**src/rtl/ram_arbiter.sv**
```systemverilog
// ram_arbiter: shares one single-port synchronous RAM between the cpu fetch port
// and the program loader; one access at a time, each answered with a one-cycle ack.
module ram_arbiter #(
   parameter int DWIDTH  = 16,
   parameter int AWIDTH  = 8,
   parameter int RAM_LAT = 1
) (
   input  logic              clk,
   input  logic              rst_n,
   input  logic              cpu_req,
   input  logic [DWIDTH-1:0] cpu_addr,
   output logic              cpu_ack,
   output logic [DWIDTH-1:0] cpu_rdata,
   output logic              cpu_ovf,
   input  logic              ld_req,
   input  logic              ld_we,
   input  logic [AWIDTH-1:0] ld_addr,
   input  logic [DWIDTH-1:0] ld_wdata,
   input  logic              ld_prio,
   output logic              ld_ack,
   output logic [DWIDTH-1:0] ld_rdata,
   output logic              ram_cs,
   output logic              ram_we,
   output logic [AWIDTH-1:0] ram_addr,
   output logic [DWIDTH-1:0] ram_wdata,
   input  logic [DWIDTH-1:0] ram_rdata,
   output logic              busy
);
   typedef enum logic [1:0] {IDLE, ISSUE, WAIT, RESP} state_t;

   localparam logic [2:0] WAIT_LAST = 3'(RAM_LAT - 1);

   state_t            state;
   logic              cpu_pend;
   logic [AWIDTH-1:0] cpu_addr_q;
   logic              ld_mask;
   logic              last_cpu;
   logic              grant_ld;
   logic              is_write;
   logic [2:0]        wait_cnt;

   logic cpu_any, ld_any, pick_ld, cpu_resp;
   logic unused_addr_bits;

   assign unused_addr_bits = ^cpu_addr[DWIDTH-1:AWIDTH];

   // A same-cycle cpu_req counts as pending so an idle arbiter issues on the next cycle.
   assign cpu_any  = cpu_pend | cpu_req;
   assign ld_any   = ld_req & ~ld_mask;
   assign pick_ld  = ld_any & (~cpu_any | ld_prio | last_cpu);
   assign cpu_resp = (state == RESP) & ~grant_ld;
   assign busy     = (state != IDLE);

   always_ff @(posedge clk or negedge rst_n) begin
      if (!rst_n) begin
         state      <= IDLE;
         cpu_pend   <= 1'b0;
         cpu_addr_q <= '0;
         cpu_ovf    <= 1'b0;
         cpu_ack    <= 1'b0;
         cpu_rdata  <= '0;
         ld_ack     <= 1'b0;
         ld_rdata   <= '0;
         ld_mask    <= 1'b0;
         last_cpu   <= 1'b0;
         grant_ld   <= 1'b0;
         is_write   <= 1'b0;
         wait_cnt   <= '0;
         ram_cs     <= 1'b0;
         ram_we     <= 1'b0;
         ram_addr   <= '0;
         ram_wdata  <= '0;
      end else begin
         ram_cs  <= 1'b0;
         ram_we  <= 1'b0;
         cpu_ack <= 1'b0;
         ld_ack  <= 1'b0;
         ld_mask <= ld_ack;

         // A new strobe in the cpu RESP cycle is accepted: set wins over clear.
         if (cpu_req) begin
            if (cpu_pend && !cpu_resp) begin
               cpu_ovf <= 1'b1;
            end else begin
               cpu_pend   <= 1'b1;
               cpu_addr_q <= cpu_addr[AWIDTH-1:0];
            end
         end else if (cpu_resp) begin
            cpu_pend <= 1'b0;
         end

         case (state)
            IDLE: begin
               if (cpu_any || ld_any) begin
                  state    <= ISSUE;
                  grant_ld <= pick_ld;
                  ram_cs   <= 1'b1;
                  if (pick_ld) begin
                     ram_we    <= ld_we;
                     is_write  <= ld_we;
                     ram_addr  <= ld_addr;
                     ram_wdata <= ld_wdata;
                  end else begin
                     is_write <= 1'b0;
                     ram_addr <= cpu_pend ? cpu_addr_q : cpu_addr[AWIDTH-1:0];
                  end
               end
            end
            ISSUE: begin
               state    <= WAIT;
               wait_cnt <= WAIT_LAST;
            end
            WAIT: begin
               if (wait_cnt == 3'd0) begin
                  state <= RESP;
                  if (grant_ld) begin
                     ld_ack <= 1'b1;
                     if (!is_write) ld_rdata <= ram_rdata;
                  end else begin
                     cpu_ack   <= 1'b1;
                     cpu_rdata <= ram_rdata;
                  end
               end else begin
                  wait_cnt <= wait_cnt - 3'd1;
               end
            end
            RESP: begin
               state    <= IDLE;
               last_cpu <= ~grant_ld;
            end
            default: state <= IDLE;
         endcase
      end
   end
endmodule
```
**config.mk**
```make
export PLATFORM = asap7
export DESIGN_NAME = ram_arbiter
export DESIGN_NICKNAME = d
export VERILOG_FILES = /design/src/rtl/ram_arbiter.sv
export SDC_FILE = /design/constraint.sdc
export NUM_CORES = 1
export LEC_CHECK = 0
export BUFFER_PORTS_ARGS = -buffer_cell BUFx2_ASAP7_75t_R
export CAP_MARGIN = 20
export CORE_ASPECT_RATIO = 1.1
export CORE_MARGIN = 1
export CORE_UTILIZATION = 50
export CORNER = TC
export DETAILED_ROUTE_END_ITERATION = 12
export GPL_TIMING_DRIVEN = 1
export PLACE_DENSITY = 0.78
export SYNTH_ARGS = -nofsm -noshare
export SYNTH_HDL_FRONTEND = slang
export SYNTH_SLANG_ARGS = --single-unit
```
**constraint.sdc**
```tcl
# times in ps, capacitances in fF
create_clock -name clk -period 355 [get_ports clk]
set_clock_uncertainty 15 [all_clocks]
set_input_delay 17.75 -clock clk [delete_from_list [all_inputs] [get_ports clk]]
set_output_delay 17.75 -clock clk [all_outputs]
set_load 0.5 [all_outputs]
```
==> PnR_summary.wiki, run 1 <==
{| class="wikitable"
! Metric !! Value
|-
| Num CTS Buffers || 9
|-
| Largest net degree at the start of global routing || 51
|-
| Number of buffers on the longest clock path || 2
|-
| Detailed-router iteration count before antenna repair || 3
|-
| Post-route DRC || 0
|-
| Routability congestion estimate from global placement || 0.508
|-
| Via Count || 4722
|-
| Share of synthesized flip-flops with an asynchronous set or reset || 100%
|-
| DPL Wire Length || 776 µm
|-
| Critical path peak fanout || 12
|-
| Most frequent cells after synthesis || DFFASRHQNx1 (79), INVx1 (79), OA21x2 (51)
|-
| Crit Reg-Reg Endpoint || cpu_addr_q[3]
|-
| GRT Total Usage || 10.4%
|-
| CTS clk-pin slew, worst paths || 24 ps
|-
| Final setup violation count || 0
|-
| Peak supply drop || 7690 µV
|-
| Number of max-slew violations in the final report || 0
|-
| Area of the mapped netlist || 54.7 µm²
|-
| Level count of the clock H-tree || 3
|-
| Starting DRC count in detailed routing || 67
|-
| Number of instances in the synthesized netlist || 375
|-
| Via count of the first global-routing pass || 4478
|-
| Mapped Avg Cell Area || 0.146 µm²
|-
| Remaining global-route overflow || 0
|-
| Quantity of I/O buffers inserted on ports || 115
|-
| Final hold violations || 0
|-
| Terminating pin of the worst hold path || ram_wdata[1]
|-
| Setup Slack @ Placement || 35.2 ps
|-
| Worst Reg-to-Reg Cells || 5
|-
| Setup total negative slack || 0 ps
|-
| Post-synthesis sequential element count || 79
|-
| Top cell type by total area after synthesis || DFFASRHQNx1
|-
| Power density over cell area || 17300 nW/µm²
|-
| Setup ws final || 15.5 ps
|-
| Distinct cells, synth || 29
|-
| Worst hold-check path type || in -> reg
|-
| Register-to-Register Setup Slack || 15 ps
|-
| Number of stages on the worst hold path || 4
|-
| Normalized max-slew margin || 59.4%
|-
| Required time of the critical path || 388 ps
|-
| Die area || 155 µm²
|-
| Clock latency of the later-clocked register in the worst-skew pair || 63 ps
|-
| Final period utilization || 95.6%
|-
| Filler instances || 495
|-
| Number of warnings issued by yosys || 1
|-
| Starting density of the core || 51.0%
|-
| Detailed-route vias per instance || 5.93
|-
| Transition at the pin with the smallest max-transition slack || 130 ps
|-
| Launching element type of the critical path || flop
|-
| Most instantiated flip-flop cell in the synthesis netlist || DFFASRHQNx1
|-
| # IOs || 124
|-
| Wire per inst || 1.65 µm
|-
| Leakage power of the design || 54.9 nW
|-
| Detailed-route wire length || 1320 µm
|-
| X dimension of the die || 12.0 µm
|-
| Area delta synth->final || 46.6%
|-
| Total core area || 107 µm²
|-
| Sequential cell area fraction in the yosys report || 54.8%
|-
| Largest stage delay on the critical path || 104 ps
|-
| Number of core rows || 40
|-
| Share of cells above drive strength 1 || 51.0%
|-
| Clock tree from TritonCTS || built
|-
| Critical-path cell list || NOR2x1 -> AO21x1 -> NAND2x1 -> OA21x2 -> BUFx2
|-
| Floorplan die height || 13.0 µm
|-
| Worst path arrival time || 372 ps
|-
| Worst setup path class || reg -> reg
|-
| CTS sink count || 79
|-
| Global-route wire length before repair || 2090 µm
|-
| Source of the worst register-to-register timing path || state[1]
|-
| Final hold slack || 1.33 ps
|-
| Max-cap violations || 0
|-
| Final net count || 773
|-
| Final critical delay including setup and external delays || 340 ps
|-
| Critical Path Sink Type || flop
|-
| Highest attainable clock frequency || 2950 MHz
|-
| Setup repair after global routing missed its margin || no
|-
| Cell types occupying the most area after synthesis || DFFASRHQNx1 (55%), OA21x2 (9.5%), INVx1 (6.3%)
|-
| Yosys top cell area share || 54.8%
|-
| Run status || finished clean
|-
| Buffer type at the clock tree root || BUFx4
|-
| Antenna Cells || 0
|-
| Launch instance of the worst min-delay path || ld_wdata[1]
|-
| Post-route antenna net violation count || 0
|-
| Critical-path cell with the highest stage delay || DFFASRHQNx1
|-
| Post-cts repair resize count || 0
|}
## layer usage
metal / global-route usage [%] / vias up / routed length (µm)
M1: - / 1790 / -
M2: 21.7 / 2530 / 456
M3: 22.2 / 331 / 675
M4: 2.69 / 71 / 122
M5: 4.20 / 0 / 60
M6: 0 / 0 / 0
M7: 0 / - / 0
## cell type report
| type | count | area (µm²) | share of cell area, % |
|---|---|---|---|
| well taps | 80 | 2.33 | 2.91 |
| clock inverters | 1 | 0.0875 | 0.109 |
| multi-input cells | 193 | 19.2 | 24.0 |
| clock buffers | 15 | 1.90 | 2.36 |
| inverters | 82 | 3.65 | 4.55 |
| repair buffers | 267 | 19.6 | 24.4 |
| flip-flops and latches | 79 | 29.9 | 37.3 |
| tie cells | 79 | 3.46 | 4.31 |
## through the flow
stage / cell area, µm² / instances / util, % / power (mW)
after floorplan: 58.1 / 453 / - / 0.969
after global placement: 67.5 / 633 / 62.9 / 1.11
after detailed placement: 67.5 / 633 / 62.9 / 1.12
after CTS: 79.0 / 780 / 73.6 / 1.38
after global routing: 80.2 / 796 / 74.7 / 1.44
final: 80.2 / 796 / 74.7 / 1.39
## critical path: cells and delay by family (launching register included)
kind / cells / cell delay (ps)
AOI/OAI and AO/OA: 2 / 91
and+or+nand+nor: 2 / 91
buffers and inverters: 1 / 18
DFF: 1 / 104
## sequential cells by signal (all words and copies together), names as in the netlist, 2 cells and up
name and count:
cpu_addr_q 8, cpu_rdata 16, ld_rdata 16, ram_addr 8, ram_wdata 16, state 2
wait_cnt 3
## cells in the final DEF, fill, tap and decap left out
master	Yosys	routed
OA22x2	1	1
INVx2	2	2
BUFx8	0	4
XOR2x2	1	1
AND4x1	1	1
OR4x2	1	1
BUFx2	11	263
NOR2x1	9	9
OAI22x1	7	7
AO21x1	38	38
INVx3	1	1
BUFx4	0	9
OAI21x1	1	1
OR3x1	2	2
AND2x2	18	18
BUFx3	5	4
AND3x1	8	8
NAND2x2	1	1
AO22x1	2	2
AO31x2	1	1
AND5x2	1	1
OR4x1	16	16
OR5x1	1	1
OA211x2	3	3
NAND2x1	29	29
BUFx6f	4	1
INVx4	0	1
BUFx10	0	1
TIEHIx1	1	79
OA21x2	51	51
INVx1	79	79
AO211x2	1	1
DFFASRHQNx1	79	79
## cells by family after synthesis
kind of cell           Yosys count  share of synthesized area, %
AO/OA/AOI/OAI                  105                          19.9
XOR/XNOR                         1                         0.293
buffers and inverters          102                          10.0
flip-flops                      79                          54.8
other                            1                        0.0800
AND/OR/NAND/NOR                 87                          15.0
## worst max path at each step
| stage | slack (ps) | start | depth (start not counted) | to |
|---|---|---|---|---|
| CTS | 23 | state[1] | 5 | cpu_addr_q[3] |
| detailed placement | 35 | state[1] | 4 | ram_addr[5] |
| finish | 15 | state[1] | 5 | cpu_addr_q[3] |
| global placement | 39 | state[1] | 4 | ram_addr[6] |
| floorplan | 98 | state[1] | 5 | cpu_rdata[0] |
| global route | 6 | state[1] | 5 | cpu_addr_q[3] |
## report_power, final
part,switching [mW],internal (mW)
Sequential,0.0730,0.435
Combinational,0.303,0.393
Clock,0.0878,0.0988
Total,0.463,0.927
## timing repair
| action | CTS | global route |
|---|---|---|
| hold endpoints to repair | 97 | 11 |
| setup buffers | 0 | 0 |
| hold buffers | 131 | 16 |
No activity file was read; power rests on OpenSTA's default activity.
==> run 2: changes to the inputs <==
Settings changed: SETUP_SLACK_MARGIN from default to 40.0, SLEW_MARGIN from default to 30.
==> run 2 against run 1 <==
Register-to-register slack gained 30 ps. Utilization shrank 0.86 points. Hold slack gained 4.1 ps. Global-route usage is essentially flat. Critical path depth is the same. Flip-flop and latch count is the same.
==> PnR_summary.wiki, run 2 (synthesized netlist as in run 1, its figures left out) <==
{| class="wikitable"
! Metric !! Value
|-
| Run status || finished clean
|-
| Critical-path cell list || NAND2x1 -> OR5x1 -> BUFx3 -> NAND2x1 -> OA21x2
|-
| Leakage power of the design || 54.0 nW (-1.6%)
|-
| Most frequent cells in the layout || BUFx2 (246), INVx1 (79), DFFASRHQNx1 (79), TIEHIx1 (79), OA21x2 (51)
|-
| GRT Total Usage || 10.4% (+0.012 points)
|-
| Number of max-slew violations in the final report || 0 (unchanged)
|-
| Floorplan die height || 13.0 µm (unchanged)
|-
| Via Count || 4617 (-2.2%)
|-
| Setup repair after global routing missed its margin || no
|-
| Largest net degree at the start of global routing || 51 (unchanged)
|-
| Fraction of power consumed by sequential logic || 37.3% (+0.8 points)
|-
| Proportion of power drawn by the clock network || 13.9% (+0.5 points)
|-
| # IOs || 124 (unchanged)
|-
| Critical-path cell with the highest stage delay || DFFASRHQNx1
|-
| X dimension of the die || 12.0 µm (unchanged)
|-
| Worst setup path class || reg -> reg
|-
| DPL Wire Length || 776 µm (unchanged)
|-
| Worst path arrival time || 340 ps (-33 ps)
|-
| Highest attainable clock frequency || 3230 MHz (+9.8%)
|-
| Number of buffers on the longest clock path || 2 (unchanged)
|-
| Commonest non-fill, non-tap cell in the layout || BUFx2
|-
| Post-route DRC || 0 (unchanged)
|-
| Total core area || 107 µm² (unchanged)
|-
| Worst Reg-to-Reg Cells || 5 (unchanged)
|-
| Wire per inst || 1.65 µm (-0.22%)
|-
| Setup ws final || 45.8 ps (+30.3 ps)
|-
| Final net count || 759 (-1.8%)
|-
| Share of cells above drive strength 1 || 50.0% (-0.98 points)
|-
| Normalized max-slew margin || 58.0% (-1.4 points)
|-
| Switching share of power || 33.4% (+0.12 points)
|-
| Kind of cell adding the most delay to the critical path || simple AND/OR/NAND/NOR gates
|-
| Clock latency of the later-clocked register in the worst-skew pair || 64 ps (about the same)
|-
| Detailed-router iteration count before antenna repair || 3 (unchanged)
|-
| Regs by FF count || cpu_rdata: 16 flops, ld_rdata: 16 flops, ram_wdata: 16 flops
|-
| Critical Path Sink Type || flop
|-
| Critical path peak fanout || 32 (+20)
|-
| Starting density of the core || 51.0% (unchanged)
|-
| Total internal power || 894 µW (-3.6%)
|-
| Detailed-route vias per instance || 5.90 (-0.47%)
|-
| Share of total power in combinational logic || 48.8% (-1.2 points)
|-
| Setup total negative slack || 0 ps (unchanged)
|-
| Die area || 155 µm² (unchanged)
|-
| Number of buffers and inverters on the critical path || 1 (unchanged)
|-
| Detailed-route wire length || 1290 µm (-2.0%)
|-
| Antenna Cells || 0 (unchanged)
|-
| Transition at the pin with the smallest max-transition slack || 134 ps (+4.49 ps)
|-
| Level count of the clock H-tree || 3 (unchanged)
|-
| Peak supply drop || 7120 µV (-7.4%)
|-
| Routability congestion estimate from global placement || 0.508 (unchanged)
|-
| Largest stage delay on the critical path || 92 ps (-11 ps)
|-
| Critical path's most frequent cell || NAND2x1
|-
| Net switching power figure || 449 µW (-3.1%)
|-
| Logic depth of the worst path, buffers included || 5 (unchanged)
|-
| Final critical delay including setup and external delays || 309 ps (-30.3 ps)
|-
| Via count of the first global-routing pass || 4575 (+2.2%)
|-
| Final setup violation count || 0 (unchanged)
|-
| Post-cts repair resize count || 0 (unchanged)
|-
| Number of core rows || 40 (unchanged)
|-
| Number of stages on the worst hold path || 4 (unchanged)
|-
| Worst hold-check path type || in -> reg
|-
| Buffer type at the clock tree root || BUFx4
|-
| Num CTS Buffers || 9 (unchanged)
|-
| Launching element type of the critical path || flop
|-
| Max-cap violations || 0 (unchanged)
|-
| Final hold violations || 0 (unchanged)
|-
| Required time of the critical path || 385 ps (-2 ps)
|-
| Setup Slack @ Placement || 35.2 ps (unchanged)
|-
| Quantity of I/O buffers inserted on ports || 115 (unchanged)
|-
| Remaining global-route overflow || 0 (unchanged)
|-
| Starting DRC count in detailed routing || 98 (+46%)
|-
| CTS sink count || 79 (unchanged)
|-
| Clock tree from TritonCTS || built
|-
| CTS clk-pin slew, worst paths || 24 ps (about the same)
|-
| Area delta synth->final || 44.9%
|-
| Post-route antenna net violation count || 0 (unchanged)
|-
| Global-route wire length before repair || 2110 µm (+0.57%)
|-
| Final period utilization || 87.1% (-8.5 points)
|-
| Power density over cell area || 16900 nW/µm² (-2.3%)
|}
run 2: power by group through the flow:
stage          Clock [mW]  Sequential, mW  Combinational, mW
2_1_floorplan           0           0.496              0.473
3_3_place_gp            0           0.512              0.597
3_5_place_dp            0           0.515              0.603
4_1_cts             0.188           0.501              0.649
5_1_grt             0.195           0.508              0.689
6_report            0.186           0.501              0.655
run 2: worst min-delay path, stage by stage:
cell and delay (ps):
BUFx2 16, AO211x2 34, AO21x1 23, OAI22x1 9
run 2: what timing repair did:
action / in CTS / in global routing
setup buffers: 3 / 0
setup endpoints to repair: 9 / 0
hold endpoints to repair: 97 / 2
hold buffers: 128 / 2
run 2: final cells by class:
class | count | area [µm²]
Clock buffer | 15 | 1.90
Clock inverter | 1 | 0.0875
Fill cell | 497 | 28.0
Inverter | 82 | 3.65
Multi-Input combinational cell | 193 | 19.2
Sequential cell | 79 | 29.9
Tap cell | 80 | 2.33
Tie cell | 79 | 3.46
Timing Repair Buffer | 253 | 18.7
run 2: routing by layer:
layer | vias to the layer above | track usage, % | routed length [µm]
M7 | - | 0 | 0
M4 | 69 | 2.94 | 111
M2 | 2476 | 21.6 | 453
M6 | 0 | 0 | 0
M1 | 1762 | - | -
M5 | 0 | 3.94 | 57
M3 | 310 | 22.3 | 667
run 2: stage by stage:
step / instances / power [mW] / util (%) / area [µm²] / hold slack [ps]
global route: 782 / 1.39 / 73.9 / 79.3 / 1.97
CTS: 780 / 1.34 / 73.7 / 79.1 / 0.524
detailed placement: 633 / 1.12 / 62.9 / 67.5 / 28.0
global placement: 633 / 1.11 / 62.9 / 67.5 / 27.7
floorplan: 453 / 0.969 / - / 58.1 / -18.4
finish: 782 / 1.34 / 73.9 / 79.3 / 5.39
run 2: worst paths after layout:
check | to | from | slack [ps]
worst max-delay path | ld_rdata[0] | state[0] | 46
worst min-delay path | ram_addr[0] | ld_prio | 5
worst max register to register | ld_rdata[0] | state[0] | 46
worst min register to register | ld_mask | ld_ack | 33
max in group asynchronous | ram_wdata[6] | rst_n | 261
min in group asynchronous | wait_cnt[0] | rst_n | 10
==> run 3: changes to the inputs <==
Settings changed: ABC_AREA from default to 1, PLACE_DENSITY 0.78 to 0.77.
==> run 3 against run 2 <==
The run now ends with hold timing unresolved. Hold slack worse by 7.0 ps. Sequential power down 5.8%. Non-clock buffer count up 35. Count of clock-buffer cells in the layout down 3. Clock power down 9%. Critical path type unchanged.
==> PnR_summary.wiki, run 3 <==
{| class="wikitable"
! Metric !! Value
|-
| Highest attainable clock frequency || 3320 MHz (+2.6%)
|-
| Commonest non-fill, non-tap cell in the layout || BUFx2
|-
| Detailed-route wire length || 1410 µm (+9.1%)
|-
| Starting density of the core || 51.3% (+0.38 points)
|-
| Required time of the critical path || 399 ps (+14 ps)
|-
| Number of buffers and inverters on the critical path || 2 (+1)
|-
| Post-synthesis sequential element count || 79 (unchanged)
|-
| Clock tree from TritonCTS || built
|-
| DPL Wire Length || 874 µm (+13%)
|-
| Leakage power of the design || 57.7 nW (+6.9%)
|-
| Critical Path Sink Type || flop
|-
| Mapped Avg Cell Area || 0.138 µm² (-5.3%)
|-
| Number of core rows || 42 (+5.0%)
|-
| Worst setup path class || reg -> reg
|-
| Floorplan die height || 13.6 µm (+5.0%)
|-
| Source of the worst register-to-register timing path || grant_ld
|-
| Level count of the clock H-tree || 3 (unchanged)
|-
| Largest stage delay on the critical path || 81 ps (-11 ps)
|-
| Via count of the first global-routing pass || 4896 (+7.0%)
|-
| Number of buffers on the longest clock path || 2 (unchanged)
|-
| Max-cap violations || 0 (unchanged)
|-
| Power density over cell area || 15900 nW/µm² (-6.1%)
|-
| Antenna Cells || 0 (unchanged)
|-
| X dimension of the die || 12.6 µm (+4.9%)
|-
| Via Count || 5089 (+10%)
|-
| Worst hold-check path type || in -> async
|-
| Most used standard cell by instance count after synthesis || INVx1
|-
| Most frequent cells in the layout || BUFx2 (279), INVx1 (113), OAI21x1 (82), NAND2x1 (80)
|-
| Yosys top cell area share || 48.8% (-5.9 points)
|-
| Area delta synth->final || 44.1%
|-
| CTS sink count || 79 (unchanged)
|-
| Count of placed standard cells in the final layout, fillers left out || 892 (+14%)
|-
| Transition at the pin with the smallest max-transition slack || 200 ps (+65.2 ps)
|-
| Most instantiated flip-flop cell in the synthesis netlist || DFFASRHQNx1
|-
| Quantity of I/O buffers inserted on ports || 115 (unchanged)
|-
| Register-to-Register Setup Slack || 54 ps (+8 ps)
|-
| Worst path arrival time || 345 ps (+6 ps)
|-
| Die area || 171 µm² (+10%)
|-
| Largest net degree at the start of global routing || 55 (+7.8%)
|-
| Final hold slack || -1.59 ps (-6.98 ps)
|-
| Cell types occupying the most area after synthesis || DFFASRHQNx1 (49%), OAI21x1 (16%), NAND2x1 (11%)
|-
| Detailed-route vias per instance || 5.71 (-3.4%)
|-
| Sequential cell area fraction in the yosys report || 48.8% (-5.9 points)
|-
| Most frequent cells after synthesis || INVx1 (113), OAI21x1 (82), NAND2x1 (80)
|-
| Failing checks || hold timing
|-
| Count of buffers added by post-CTS timing repair for setup || 0 (-3)
|-
| Clock latency of the later-clocked register in the worst-skew pair || 63 ps (about the same)
|-
| Final setup violation count || 0 (unchanged)
|-
| # IOs || 124 (unchanged)
|-
| Total core area || 119 µm² (+11%)
|-
| Final hold violations || 2 (+2)
|-
| Placed cells || 713 (+13%)
|-
| CTS clk-pin slew, worst paths || 26 ps (+2 ps)
|-
| Normalized max-slew margin || 37.6% (-20 points)
|-
| Post-route antenna net violation count || 0 (unchanged)
|-
| Setup repair after global routing missed its margin || no
|-
| Critical-path cell list || INVx1 -> BUFx3 -> NOR2x2 -> NAND2x1 -> NAND2x1
|-
| Share of synthesized flip-flops with an asynchronous set or reset || 100% (unchanged)
|-
| Setup total negative slack || 0 ps (unchanged)
|-
| GRT Total Usage || 10.0% (-0.36 points)
|-
| Number of max-slew violations in the final report || 0 (unchanged)
|-
| Num CTS Buffers || 9 (unchanged)
|-
| Distinct cells, synth || 25 (-14%)
|-
| Kind of cell adding the most delay to the critical path || simple AND/OR/NAND/NOR gates
|-
| Buffer type at the clock tree root || BUFx4
|-
| Number of instances in the synthesized netlist || 444 (+18%)
|-
| Peak supply drop || 8700 µV (+22%)
|-
| Run status || finished, violations left
|-
| Final net count || 865 (+14%)
|-
| Crit Reg-Reg Endpoint || cpu_rdata[11]
|-
| Regs by FF count || cpu_rdata: 16 flops, ld_rdata: 16 flops, ram_wdata: 16 flops
|-
| Number of warnings issued by yosys || 1 (unchanged)
|-
| Routability congestion estimate from global placement || 0.529 (+4.0%)
|-
| Global-route wire length before repair || 2240 µm (+6.4%)
|-
| Critical path's most frequent cell || NAND2x1
|-
| Final critical delay including setup and external delays || 301 ps (-7.74 ps)
|-
| Worst Reg-to-Reg Cells || 5 (unchanged)
|-
| Remaining global-route overflow || 0 (unchanged)
|-
| Starting DRC count in detailed routing || 79 (-19%)
|-
| Share of cells above drive strength 1 || 40.1% (-9.9 points)
|-
| Critical-path cell with the highest stage delay || DFFASRHQNx1
|-
| Area of the mapped netlist || 61.3 µm² (+12%)
|-
| Critical path peak fanout || 17 (-47%)
|-
| Top cell type by total area after synthesis || DFFASRHQNx1
|-
| Launching element type of the critical path || flop
|-
| Detailed-router iteration count before antenna repair || 3 (unchanged)
|-
| Post-route DRC || 0 (unchanged)
|-
| Wire per inst || 1.58 µm (-4.4%)
|-
| Final period utilization || 84.9% (-2.2 points)
|}
## run 3: cell types whose count changed in the layout (fill, tap and decap cells not counted), moves of 6 or more
cell     delta
NAND3x1    +18
OA21x2     -50
OAI22x1     -6
NOR2x1      +7
AND2x2      -9
NAND2x1    +51
OR4x1      -16
AND3x1      -8
BUFx2      +33
AO21x1     -24
OAI21x1    +81
INVx1      +34
## run 3: worst reg2reg max path, stage by stage (launching register included)
cell and delay (ps):
DFFASRHQNx1 81, INVx1 36, BUFx3 54, NOR2x2 65, NAND2x1 35, NAND2x1 12
## run 3: area by class of cell
cell class / count / area (µm²)
sequential: 79 / 29.9
clock inverter: 4 / 0.335
inverter: 117 / 5.23
timing repair buffer: 288 / 21.3
tie: 79 / 3.46
clock buffer: 12 / 1.37
tap: 84 / 2.45
multi-input combinational: 229 / 24.3
fill: 570 / 31.1
## run 3: how the worst max path moves through the flow
stage,start,to,slack (ps),cells past startpoint
5_1_grt,grant_ld,cpu_rdata[14],40,5
2_1_floorplan,state[0],ld_rdata[10],83,6
6_report,grant_ld,cpu_rdata[11],54,5
3_5_place_dp,grant_ld,cpu_rdata[14],60,5
4_1_cts,grant_ld,cpu_rdata[2],54,5
3_3_place_gp,grant_ld,cpu_rdata[11],61,5
## run 3: stage by stage
step | utilization [%] | power [mW] | area, µm² | hold slack, ps | worst slack, ps
floorplan | - | 1.01 | 64.7 | -18.4 | 82.9
global placement | 62.6 | 1.17 | 74.8 | 24.5 | 61.1
detailed placement | 62.6 | 1.18 | 74.8 | 25.2 | 59.7
CTS | 73.1 | 1.40 | 87.3 | -29.5 | 54.3
global route | 74.0 | 1.46 | 88.4 | 0.294 | 40.4
finish | 74.0 | 1.41 | 88.4 | -1.59 | 53.5
## run 3: per-layer routing
layer,part of all wire (%),GRT usage [%],routed length (µm)
M7,0,0,0
M6,0,0,0
M5,3.2,3.41,45
M4,11,3.28,153
M3,52,21.4,735
M2,34,20.7,472
## run 3: repair_timing
action / in CTS / in global routing
resized for setup: 0 / 0
hold buffers: 148 / 15
hold endpoints to repair: 93 / 7
## run 3: power by group
part	switching, mW	internal (mW)	leakage [nW]
combinational	0.450	0.315	42.3
clock	0.0944	0.0749	2.07
sequential	0.0484	0.423	13.4
## run 3: cell families after synthesis
group	share of synthesized area, %
AND/OR/NAND/NOR	21.3
other	0.0713
flip-flops	48.8
buffers and inverters	11.4
AO/OA/AOI/OAI	18.4
